**config.mk**
```make
export PLATFORM = ihp-sg13g2
export DESIGN_NAME = handshake_rr_arbiter
export DESIGN_NICKNAME = d
export VERILOG_FILES = /design/src/rtl/hs_pkg.sv /design/src/rtl/hs_rr_pick.sv /design/src/rtl/handshake_rr_arbiter.sv
export SDC_FILE = /design/constraint.sdc
export NUM_CORES = 1
export LEC_CHECK = 0
export BUFFER_PORTS_ARGS = -buffer_cell sg13g2_buf_2
export CAP_MARGIN = 30
export CELL_PAD_IN_SITES_DETAIL_PLACEMENT = 1
export CELL_PAD_IN_SITES_GLOBAL_PLACEMENT = 2
export CORE_ASPECT_RATIO = 1.4
export CORE_UTILIZATION = 26
export DETAILED_ROUTE_END_ITERATION = 7
export PLACE_DENSITY_LB_ADDON = 0.1
export RECOVER_POWER = 100
export SYNTH_ARGS = -nofsm -noshare
export SYNTH_HDL_FRONTEND = slang
export SYNTH_SLANG_ARGS = --single-unit
```
**constraint.sdc**
```tcl
create_clock -name clk -period 2 [get_ports clk]
set_input_delay 0.1 -clock clk [delete_from_list [all_inputs] [get_ports clk]]
set_output_delay 0.1 -clock clk [all_outputs]
set_load 0.005 [all_outputs]
```
**src/rtl/hs_pkg.sv**
```systemverilog
// Shared types and helpers for the handshake round-robin arbiter.
package hs_pkg;

  typedef enum logic [0:0] {
    IDLE   = 1'b0,
    LOCKED = 1'b1
  } arb_state_e;

  function automatic int unsigned rr_next(input int unsigned ptr, input int unsigned n);
    return (ptr + 1) % n;
  endfunction

endpackage

```
**src/rtl/hs_rr_pick.sv**
```systemverilog
// Combinational first-valid search over N requests, starting at start_i and wrapping modulo N.
module hs_rr_pick
  import hs_pkg::*;
#(
  parameter int unsigned N   = 4,
  parameter int unsigned IDW = 2
) (
  input  logic [N-1:0]   req_i,
  input  logic [IDW-1:0] start_i,
  output logic [N-1:0]   gnt_onehot_o,
  output logic [IDW-1:0] gnt_idx_o,
  output logic           any_o
);

  logic [IDW-1:0] idx;

  always_comb begin
    gnt_onehot_o = '0;
    gnt_idx_o    = '0;
    any_o        = 1'b0;
    idx          = '0;
    for (int unsigned i = 0; i < N; i++) begin
      idx = IDW'((32'(start_i) + i) % N);
      if (!any_o && req_i[idx]) begin
        any_o             = 1'b1;
        gnt_idx_o         = idx;
        gnt_onehot_o[idx] = 1'b1;
      end
    end
  end

endmodule

```
**src/rtl/handshake_rr_arbiter.sv**
```systemverilog
// N-to-1 valid/ready round-robin arbiter with burst locking and a registered output slice.
// Optional HS_ARB_SRC_ID_EN adds src_id_o carrying the index of the requester behind each beat.
module handshake_rr_arbiter
  import hs_pkg::*;
#(
  parameter int unsigned N     = 4,
  parameter int unsigned W     = 8,
  parameter int unsigned BURST = 2
) (
  input  logic           clk,
  input  logic           rst,
  input  logic [N-1:0]   valid_pre_i,
  input  logic [N*W-1:0] data_pre_i,
  output logic [N-1:0]   ready_pre_o,
  output logic           valid_post_o,
  output logic [W-1:0]   data_post_o,
  input  logic           ready_post_i
`ifdef HS_ARB_SRC_ID_EN
  ,
  output logic [$clog2(N)-1:0] src_id_o
`endif
);

  localparam int unsigned IDW = $clog2(N);

  arb_state_e     state_q, state_d;
  logic [IDW-1:0] owner_q, owner_d;
  logic [IDW-1:0] ptr_q, ptr_d;
  logic [7:0]     cnt_q, cnt_d;
  logic           valid_q, valid_d;
  logic [W-1:0]   data_q, data_d;

  logic           load;
  logic           owner_hold;
  logic           same_owner;
  logic           accept;
  logic           any;
  logic [IDW-1:0] start;
  logic [IDW-1:0] gnt_idx;
  logic [N-1:0]   gnt_onehot;

  assign load       = !valid_q || ready_post_i;
  // A valid owner keeps the grant; otherwise fall back to the rotating pointer.
  assign owner_hold = (state_q == LOCKED) && valid_pre_i[owner_q];
  assign start      = owner_hold ? owner_q : ptr_q;

  hs_rr_pick #(
    .N   (N),
    .IDW (IDW)
  ) u_pick (
    .req_i        (valid_pre_i),
    .start_i      (start),
    .gnt_onehot_o (gnt_onehot),
    .gnt_idx_o    (gnt_idx),
    .any_o        (any)
  );

  assign accept      = load && any && !rst;
  assign ready_pre_o = accept ? gnt_onehot : '0;
  assign same_owner  = (state_q == LOCKED) && (gnt_idx == owner_q);

  always_comb begin
    state_d = state_q;
    owner_d = owner_q;
    cnt_d   = cnt_q;
    ptr_d   = ptr_q;
    if (accept) begin
      if (same_owner && ((32'(cnt_q) + 32'd1) < BURST)) begin
        cnt_d = cnt_q + 8'd1;
      end else begin
        ptr_d = IDW'(rr_next(32'(gnt_idx), N));
        if ((BURST > 1) && !same_owner) begin
          state_d = LOCKED;
          owner_d = gnt_idx;
          cnt_d   = 8'd1;
        end else begin
          state_d = IDLE;
          cnt_d   = '0;
        end
      end
    end
  end

  always_comb begin
    valid_d = valid_q;
    data_d  = data_q;
    if (accept) begin
      valid_d = 1'b1;
      for (int unsigned k = 0; k < N; k++) begin
        if (gnt_idx == IDW'(k)) begin
          data_d = data_pre_i[k*W +: W];
        end
      end
    end else if (load) begin
      valid_d = 1'b0;
    end
  end

  always_ff @(posedge clk) begin
    if (rst) begin
      state_q <= IDLE;
      owner_q <= '0;
      ptr_q   <= '0;
      cnt_q   <= '0;
      valid_q <= 1'b0;
      data_q  <= '0;
    end else begin
      state_q <= state_d;
      owner_q <= owner_d;
      ptr_q   <= ptr_d;
      cnt_q   <= cnt_d;
      valid_q <= valid_d;
      data_q  <= data_d;
    end
  end

  assign valid_post_o = valid_q;
  assign data_post_o  = data_q;

`ifdef HS_ARB_SRC_ID_EN
  logic [IDW-1:0] src_q, src_d;

  always_comb begin
    src_d = src_q;
    if (accept) begin
      src_d = gnt_idx;
    end
  end

  always_ff @(posedge clk) begin
    if (rst) begin
      src_q <= '0;
    end else begin
      src_q <= src_d;
    end
  end

  assign src_id_o = src_q;
`endif

endmodule

```
==> results.json, run 1 <==
{
  "drv_fanout": 0,
  "num_antenna_cells": 0,
  "yosys-top-cells-area": "dfrbpq_1 (34%), mux2_1 (11%), a221oi_1 (8.7%)",
  "dieWidth_um": 112.2,
  "clock-sinks": 15,
  "die_h_um": 143.1,
  "p_leak_nw": 317.5,
  "antenna_found_initial": 0,
  "ys_seq_area_share_pct": 33.89,
  "tap_cells": 0,
  "cts_tree": "built",
  "min_period_over_period_pct": 92.90,
  "grt_pass1_vias": 1399,
  "area_growth_pct": 30.46,
  "drtIter0Drc": 33,
  "drive_gt1_share_pct": 22.47,
  "ir_worst_vdd_mv": 2.377,
  "globalplace.congestion": 0.5867,
  "synth_top_cell_area_share_pct": 33.89,
  "dieArea_um2": 16050,
  "max_slew_margin_pct": 90.22,
  "wl_per_cell_um": 26.31,
  "cp_max_fo": 8,
  "cts_root_buf": "buf_4",
  "layout_min_cycle_time_ns": 1.858,
  "netlist_area_um2": 2168,
  "final_util_pct": 34.80,
  "worstPathRequired_ns": 1.90,
  "initial_utilization_pct": 26.67,
  "synth_cell_types": 29,
  "vias": 1292,
  "setup_violations": 0,
  "track_usage_pct": 5.232,
  "synth_flop_cell": "dfrbpq_1",
  "avgViaCountPerCell": 5.692,
  "path_clk_slew_ns": 0.04,
  "synth_top_area_cell": "dfrbpq_1",
  "multi_input_area_um2": 1252,
  "cp-start-kind": "flip-flop",
  "numPortBuffers": 51,
  "critPathKind": "flip-flop to primary output",
  "fmax_mhz": 538.2,
  "nets": 267,
  "grt_remaining_overflow": 0,
  "status": "complete, no violations",
  "final_hold_viol_count": 0,
  "power.density_nw_per_um2": 313.9,
  "grt_pass1_wl_um": 9093,
  "critPathCaptureType": "primary output",
  "yosys_warnings": 1,
  "totalNegativeSetupSlack_ns": 0,
  "insertion_delay_ns": 0.19,
  "pin_count": 52,
  "slew_viol_final": 0,
  "cp_data_arrival_time_ns": 1.76,
  "synthCells": 150,
  "drt-pass1-iter-count": 4,
  "fin_skew_ns": 0.009582,
  "synth_area_per_cell_um2": 14.45,
  "hpwl_um": 5039,
  "worstMarginPinSlew_ns": 0.2451,
  "nFillCells": 642,
  "grt_max_degree": 9,
  "hp-class": "input pin to flip-flop",
  "clockBufferDepth": 2,
  "synthTopCellsByCount": "a21oi_1 (15), dfrbpq_1 (15), inv_1 (15)",
  "seqCellArea_um2": 734.8,
  "cts_buffers": 5,
  "cap_violations": 0,
  "placement_rows": 28,
  "core_region_area_um2": 8129,
  "wirelength_um": 5972,
  "drc": 0,
  "htree_levels": 2,
  "ys_ff_latch": 15,
  "ant_nets": 0
}
==> metrics by stage <==
step / area [um2] / hold slack [ns] / setup slack [ns] / std cells / power [W]
floorplan: 2270 / 0.2097 / 0.3999 / 164 / 0.0006301
global placement: 2749 / 0.2336 / 0.1378 / 219 / 0.0007195
detailed placement: 2749 / 0.2349 / 0.1278 / 219 / 0.0007239
CTS: 2827 / 0.03027 / 0.07365 / 225 / 0.0009015
global route: 2829 / 0.02597 / -0.0005740 / 227 / 0.0009383
finish: 2829 / 0.03772 / 0.1420 / 227 / 0.0008879
==> final cells by class <==
type	instances	area share [%]
timing repair buffer	68	20.27
multi-input combinational	108	44.26
clock buffer	5	2.566
sequential	15	25.98
tie	15	3.849
inverter	15	2.886
clock inverter	1	0.1924
==> logic make-up (layout without fill, tap and decap cells) <==
family,count (synthesis),count (layout),share of synthesized area (%)
other,1,15,0.3347
and+or+nand+nor,44,44,20.25
buffers and inverters,26,89,8.201
AOI/OAI and AO/OA,48,48,24.43
DFF,15,15,33.89
muxes,13,13,10.88
xor gates and xnor gates,3,3,2.008
==> layer usage <==
metal	wire length (um)	track usage, %	part of all wire [%]
Metal5	0	0	0
Metal4	175	0	2.9
Metal3	2423	7.375	41
Metal2	3373	14.48	56
==> critical path: stages (launching register included) <==
cell and delay (ns):
dfrbpq_1 0.26, nor2b_1 0.19, a221oi_1 0.15, or2_1 0.16, a21o_1 0.12, a221oi_1 0.22
buf_2 0.17, buf_2 0.14, nor3_1 0.07, buf_2 0.09
==> layout by cell type (no fill, tap or decap) <==
cell      count
a21o_1        4
a21oi_1      15
a21oi_2       1
a221oi_1     13
a22oi_1       2
and2_1        1
and3_1        3
and4_1        2
buf_1        24
buf_2        44
buf_4         5
dfrbpq_1     15
inv_1        16
mux2_1       13
nand2_1       3
nand2_2       1
nand2b_1      1
nand3_1       3
nand3b_1      8
nand4_1       1
nor2_1        7
nor2b_1       6
nor3_1        2
nor4_1        2
o21ai_1      13
or2_1         3
or3_1         1
tiehi        15
xnor2_1       1
xor2_1        2
==> state kept, by name (all words and copies together), names as in the netlist <==
signal        flops
data_post_o       8
owner_q           2
ptr_q             2
cnt_q             1
state_q           1
valid_post_o      1
==> power breakdown <==
group | switching (W) | internal, W
registers | 0.0000174 | 0.000453
clock network | 0.0000790 | 0.0000931
logic | 0.000127 | 0.000118
total | 0.000223 | 0.000665
==> final timing paths <==
path | startpoint | end | slack [ns] | depth (start not counted)
worst min register to register | cnt_q[0] | cnt_q[0] | 0.31 | 2
worst min-delay path | rst | valid_post_o | 0.04 | 2
worst max register to register | state_q | data_post_o[2] | 0.16 | 10
worst max-delay path | state_q | ready_pre_o[1] | 0.14 | 9
==> what timing repair did <==
action	in CTS	in global routing
endpoints found under the setup margin	0	9
hold buffers	0	0
gates resized for setup	0	2
setup buffers	0	3
(Power assumes the default switching activity.)
==> inputs of run 2 (changes only) <==
--- a/config.mk
+++ b/config.mk
@@ -12,7 +12,8 @@
 export CORE_ASPECT_RATIO = 1.4
 export CORE_UTILIZATION = 26
 export DETAILED_ROUTE_END_ITERATION = 7
-export PLACE_DENSITY_LB_ADDON = 0.1
+export MAX_ROUTING_LAYER = Metal4
+export PLACE_DENSITY_LB_ADDON = 0.2
 export RECOVER_POWER = 100
 export SYNTH_ARGS = -nofsm -noshare
 export SYNTH_HDL_FRONTEND = slang
==> run 2 against run 1 <==
Against the previous run:
- routed wire length up 3.9%
- critical path type unchanged
- count of clock-buffer cells in the layout unchanged
- fmax is 0.12% lower
- non-clock buffer count rose by 6
==> results.json, run 2 (synthesized netlist as in run 1, its figures left out) <==
{
  "die_h_um": 143.1,
  "cts_tree": "built",
  "fin_skew_ns": 0.003523,
  "worstPathRequired_ns": 1.90,
  "ant_nets": 0,
  "path_clk_slew_ns": 0.04,
  "final_util_pct": 35.33,
  "numPortBuffers": 51,
  "largest_register_ffs": 8,
  "crit_path_top_delay_cell": "a221oi_1",
  "final_cell_mix": "buf_2 (44), buf_1 (29), inv_1 (16), a21oi_1 (16), tiehi (15)",
  "rsz0062_at_grt": "false",
  "tap_cells": 0,
  "setup_violations": 0,
  "drt-pass1-iter-count": 4,
  "nFillCells": 634,
  "worstMarginPinSlew_ns": 0.2368,
  "final_hold_viol_count": 0,
  "placement_rows": 28,
  "hp-class": "input pin to flip-flop",
  "cp_max_fo": 7,
  "num_antenna_cells": 0,
  "core_region_area_um2": 8129,
  "cap_violations": 0,
  "cpMostUsedCell": "buf_2",
  "p_leak_nw": 315.9,
  "cp-start-kind": "flip-flop",
  "ir_worst_vdd_mv": 1.228,
  "avgViaCountPerCell": 5.841,
  "seqCellArea_um2": 736.6,
  "track_usage_pct": 7.629,
  "antenna_found_initial": 0,
  "nets": 273,
  "cts_hold_buf": 0,
  "totalNegativeSetupSlack_ns": 0,
  "initial_utilization_pct": 26.67,
  "critPathKind": "flip-flop to primary output",
  "drtIter0Drc": 55,
  "drc": 0,
  "dpl_cell_area_um2": 2754,
  "area_growth_pct": 32.47,
  "dieArea_um2": 16050,
  "reg2reg_from": "owner_q[1]",
  "clock-sinks": 15,
  "multi_input_area_um2": 1243,
  "reg2regPathDepth": 10,
  "numPlacedInstances": 219,
  "layout_commonest_cell": "buf_2",
  "critPathCaptureType": "primary output",
  "cts_buffers": 5,
  "status": "complete, no violations",
  "globalplace.congestion": 0.7536,
  "wirelength_um": 6206,
  "grt_pass1_vias": 1438,
  "clockBufferDepth": 2,
  "drive_gt1_share_pct": 21.89,
  "reg2reg_to": "data_post_o[5]",
  "power.density_nw_per_um2": 311.5,
  "dieWidth_um": 112.2,
  "min_period_over_period_pct": 93.01,
  "stdcell_count": 233,
  "crit_path_start": "owner_q[1]",
  "crit_end": "ready_pre_o[2]",
  "layout_min_cycle_time_ns": 1.860,
  "slowest_delay_ns": 0.25,
  "cp_cell_sequence": "mux2_1 > a221oi_1 > or2_1 > o21ai_1 > a221oi_1 > buf_2 > buf_2 > and3_1 > buf_2",
  "max_slew_margin_pct": 90.56,
  "cp_data_arrival_time_ns": 1.76,
  "design_area_um2": 2872,
  "slew_viol_final": 0,
  "vias": 1361,
  "pin_count": 52,
  "grt_remaining_overflow": 0,
  "r2r_setup_slack_ns": 0.24,
  "drv_fanout": 0,
  "wl_per_cell_um": 26.64,
  "grt_max_degree": 9,
  "htree_levels": 2,
  "grt_pass1_wl_um": 9511,
  "fmax_mhz": 537.6,
  "hpwl_um": 5115,
  "cts_root_buf": "buf_4",
  "insertion_delay_ns": 0.18
}
## run 2: changes by cell type in the layout (fill, tap and decap cells not counted), sizes merged
| cell | delta |
|---|---|
| buf | +6 |
## run 2: stage by stage
stage,setup slack [ns],hold slack (ns),power [W]
floorplan,0.3999,0.2097,0.0006301
global placement,0.2169,0.2391,0.0007219
detailed placement,0.1368,0.2453,0.0007304
CTS,0.01493,0.04857,0.0009025
global route,0.002267,0.04695,0.0009530
finish,0.1398,0.05687,0.0008948
## run 2: cell type report
| type | count | area share (%) |
|---|---|---|
| Tie cell | 15 | 3.790 |
| Timing Repair Buffer | 74 | 21.73 |
| Multi-Input combinational cell | 108 | 43.27 |
| Clock buffer | 5 | 2.527 |
| Sequential cell | 15 | 25.65 |
| Clock inverter | 1 | 0.1895 |
| Inverter | 15 | 2.843 |
## run 2: timing repair
| item | in CTS | in global routing |
|---|---|---|
| gates resized for setup | 0 | 2 |
| setup buffers | 0 | 8 |
| setup endpoints to repair | 0 | 8 |
## run 2: power by group
| group | internal (W) | total [W] | switching, W |
|---|---|---|---|
| registers | 0.000454 | 0.000472 | 0.0000182 |
| clock network | 0.0000930 | 0.000168 | 0.0000747 |
| logic | 0.000124 | 0.000255 | 0.000131 |
| total | 0.000670 | 0.000895 | 0.000224 |
## run 2: how the worst min path moves through the flow
| stage | cells after the start | end | slack (ns) | startpoint |
|---|---|---|---|---|
| floorplan | 2 | data_post_o[0] | 0.21 | data_pre_i[24] |
| global placement | 2 | valid_post_o | 0.24 | rst |
| detailed placement | 2 | valid_post_o | 0.25 | rst |
| CTS | 2 | valid_post_o | 0.05 | rst |
| global route | 2 | valid_post_o | 0.05 | rst |
| finish | 2 | valid_post_o | 0.06 | rst |
## run 2: worst max-delay path, delay by kind of cell (launching register included)
family	cells	cell delay, ns
flops	1	0.21
simple gates	2	0.29
buf+inv	3	0.36
compound gates	3	0.50
mux	1	0.21
## run 2: per-layer routing
metal / wire length, um / track usage [%] / vias to the layer above / part of all wire [%]
Metal5: 0 / - / - / 0
Metal3: 2615 / 7.919 / 25 / 42
Metal4: 127 / 0 / 0 / 2.0
Metal1: - / - / 712 / -
Metal2: 3463 / 14.87 / 624 / 56
==> inputs of run 3 (changes only) <==
--- a/config.mk
+++ b/config.mk
@@ -11,10 +11,12 @@
 export CELL_PAD_IN_SITES_GLOBAL_PLACEMENT = 2
 export CORE_ASPECT_RATIO = 1.4
 export CORE_UTILIZATION = 26
+export CTS_CLUSTER_SIZE = 7
 export DETAILED_ROUTE_END_ITERATION = 7
 export MAX_ROUTING_LAYER = Metal4
 export PLACE_DENSITY_LB_ADDON = 0.2
 export RECOVER_POWER = 100
+export REMOVE_ABC_BUFFERS = 1
 export SYNTH_ARGS = -nofsm -noshare
 export SYNTH_HDL_FRONTEND = slang
 export SYNTH_SLANG_ARGS = --single-unit
==> run 3 against run 2 <==
Against the previous run:
- cell count shrank 2.1%
- sequential share of layout area is 0.25 points higher
- worst setup slack worse by 0.034 ns
- highest routed layer unchanged
- sequential cell count did not move
==> results.json, run 3 (synthesized netlist as in run 1, its figures left out) <==
{
  "wirelength_um": 5821,
  "ir_worst_vdd_mv": 3.075,
  "pin_count": 52,
  "clockBufferDepth": 2,
  "drc": 0,
  "cp-start-kind": "flip-flop",
  "drtIter0Drc": 53,
  "insertion_delay_ns": 0.18,
  "internal-power_w": 0.0006676,
  "grt_pass1_vias": 1346,
  "nets": 268,
  "globalplace.congestion": 0.6841,
  "p_sw_share_pct": 25.04,
  "fmax_mhz": 528.0,
  "dieArea_um2": 16050,
  "numPortBuffers": 51,
  "drv_fanout": 0,
  "ant_nets": 0,
  "htree_levels": 2,
  "critPathKind": "flip-flop to primary output",
  "wl_per_cell_um": 25.53,
  "power_w": 0.0008911,
  "tap_cells": 0,
  "slew_viol_final": 0,
  "worstPathRequired_ns": 1.90,
  "cts_buffers": 5,
  "p_clk_share_pct": 19.3,
  "cts_tree": "built",
  "vias": 1249,
  "antenna_found_initial": 0,
  "final_hold_viol_count": 0,
  "hp-class": "input pin to flip-flop",
  "grt_max_degree": 9,
  "cp_max_fo": 6,
  "cap_violations": 0,
  "layout_commonest_cell": "buf_2",
  "drt-pass1-iter-count": 4,
  "fin_skew_ns": 0.003114,
  "critPathCaptureType": "primary output",
  "power.density_nw_per_um2": 314.0,
  "dieWidth_um": 112.2,
  "r2r_setup_slack_ns": 0.13,
  "final_cell_mix": "buf_2 (44), buf_1 (24), inv_1 (16), a21oi_1 (16)",
  "p_seq_share_pct": 52.8,
  "track_usage_pct": 6.902,
  "nFillCells": 623,
  "largest_register_ffs": 8,
  "clock-sinks": 15,
  "hpwl_um": 4921,
  "p_leak_nw": 320.5,
  "grt_pass1_wl_um": 8726,
  "num_antenna_cells": 0,
  "grt_remaining_overflow": 0,
  "layout_min_cycle_time_ns": 1.894,
  "area_growth_pct": 30.88,
  "totalNegativeSetupSlack_ns": 0,
  "core_region_area_um2": 8129,
  "cts_root_buf": "buf_4",
  "setup_violations": 0,
  "initial_utilization_pct": 26.67,
  "p_sw_w": 0.0002231,
  "avgViaCountPerCell": 5.478,
  "status": "complete, no violations",
  "path_clk_slew_ns": 0.04,
  "min_period_over_period_pct": 94.69,
  "drive_gt1_share_pct": 22.37,
  "rsz0062_at_grt": "true",
  "max_slew_margin_pct": 87.61,
  "die_h_um": 143.1,
  "worstMarginPinSlew_ns": 0.3107,
  "placement_rows": 28,
  "cp_data_arrival_time_ns": 1.79,
  "p_comb_share_pct": 27.9
}
==> run 3: metal layers <==
metal / wire, um / GRT usage [%] / part of all wire [%] / up-vias
Metal4: 17 / 0 / 0.29 / 0
Metal2: 3478 / 13.69 / 60 / 545
Metal3: 2326 / 6.989 / 40 / 8
Metal5: 0 / - / 0 / -
Metal1: - / - / - / 696
==> run 3: layout make-up <==
type                            instances  area (um2)  area share, %
Multi-Input combinational cell        108        1246          43.93
Sequential cell                        15       734.8          25.90
Timing Repair Buffer                   69       587.9          20.72
Tie cell                               15       108.9          3.836
Inverter                               15       81.65          2.877
Clock buffer                            5       72.58          2.558
Clock inverter                          1       5.443         0.1918
==> run 3: final timing paths <==
check | end | depth (start not counted) | start
worst max-delay path | ready_pre_o[3] | 8 | owner_q[1]
worst max register to register | data_post_o[7] | 11 | owner_q[1]
worst min register to register | cnt_q[0] | 2 | cnt_q[0]
worst min-delay path | valid_post_o | 2 | rst
==> run 3: power groups by stage <==
stage	clock [W]	combinational, W	sequential (W)
3_3_place_gp	0	0.000251	0.000474
2_1_floorplan	0	0.000148	0.000472
3_5_place_dp	0	0.000255	0.000475
5_1_grt	0.000190	0.000276	0.000474
6_report	0.000172	0.000249	0.000470
4_1_cts	0.000178	0.000256	0.000471
==> run 3: metrics by stage <==
step           hold slack [ns]  cell area [um2]  setup slack (ns)  utilization, %  cells
2_1_floorplan           0.1527             2174           -0.3367               -    153
3_5_place_dp            0.2384             2763           0.09368           34.00    219
5_1_grt                0.04574             2838          -0.03492           34.91    228
6_report               0.04686             2838            0.1062           34.91    228
4_1_cts                0.04259             2841           0.01290           34.96    225
3_3_place_gp            0.2328             2763            0.1350           34.00    219
==> run 3: worst max-delay path, cell delays in order, from the launching register on <==
cell	delay (ns)
dfrbpq_1	0.21
mux2_1	0.22
a221oi_1	0.23
nor2_1	0.07
a221oi_1	0.24
buf_1	0.16
and4_1	0.24
buf_2	0.15
buf_2	0.09
==> run 3: repair_timing <==
action	in CTS	in global routing
resized for setup	0	1
setup endpoints to repair	0	10
setup buffers	0	3
hold buffers	0	0
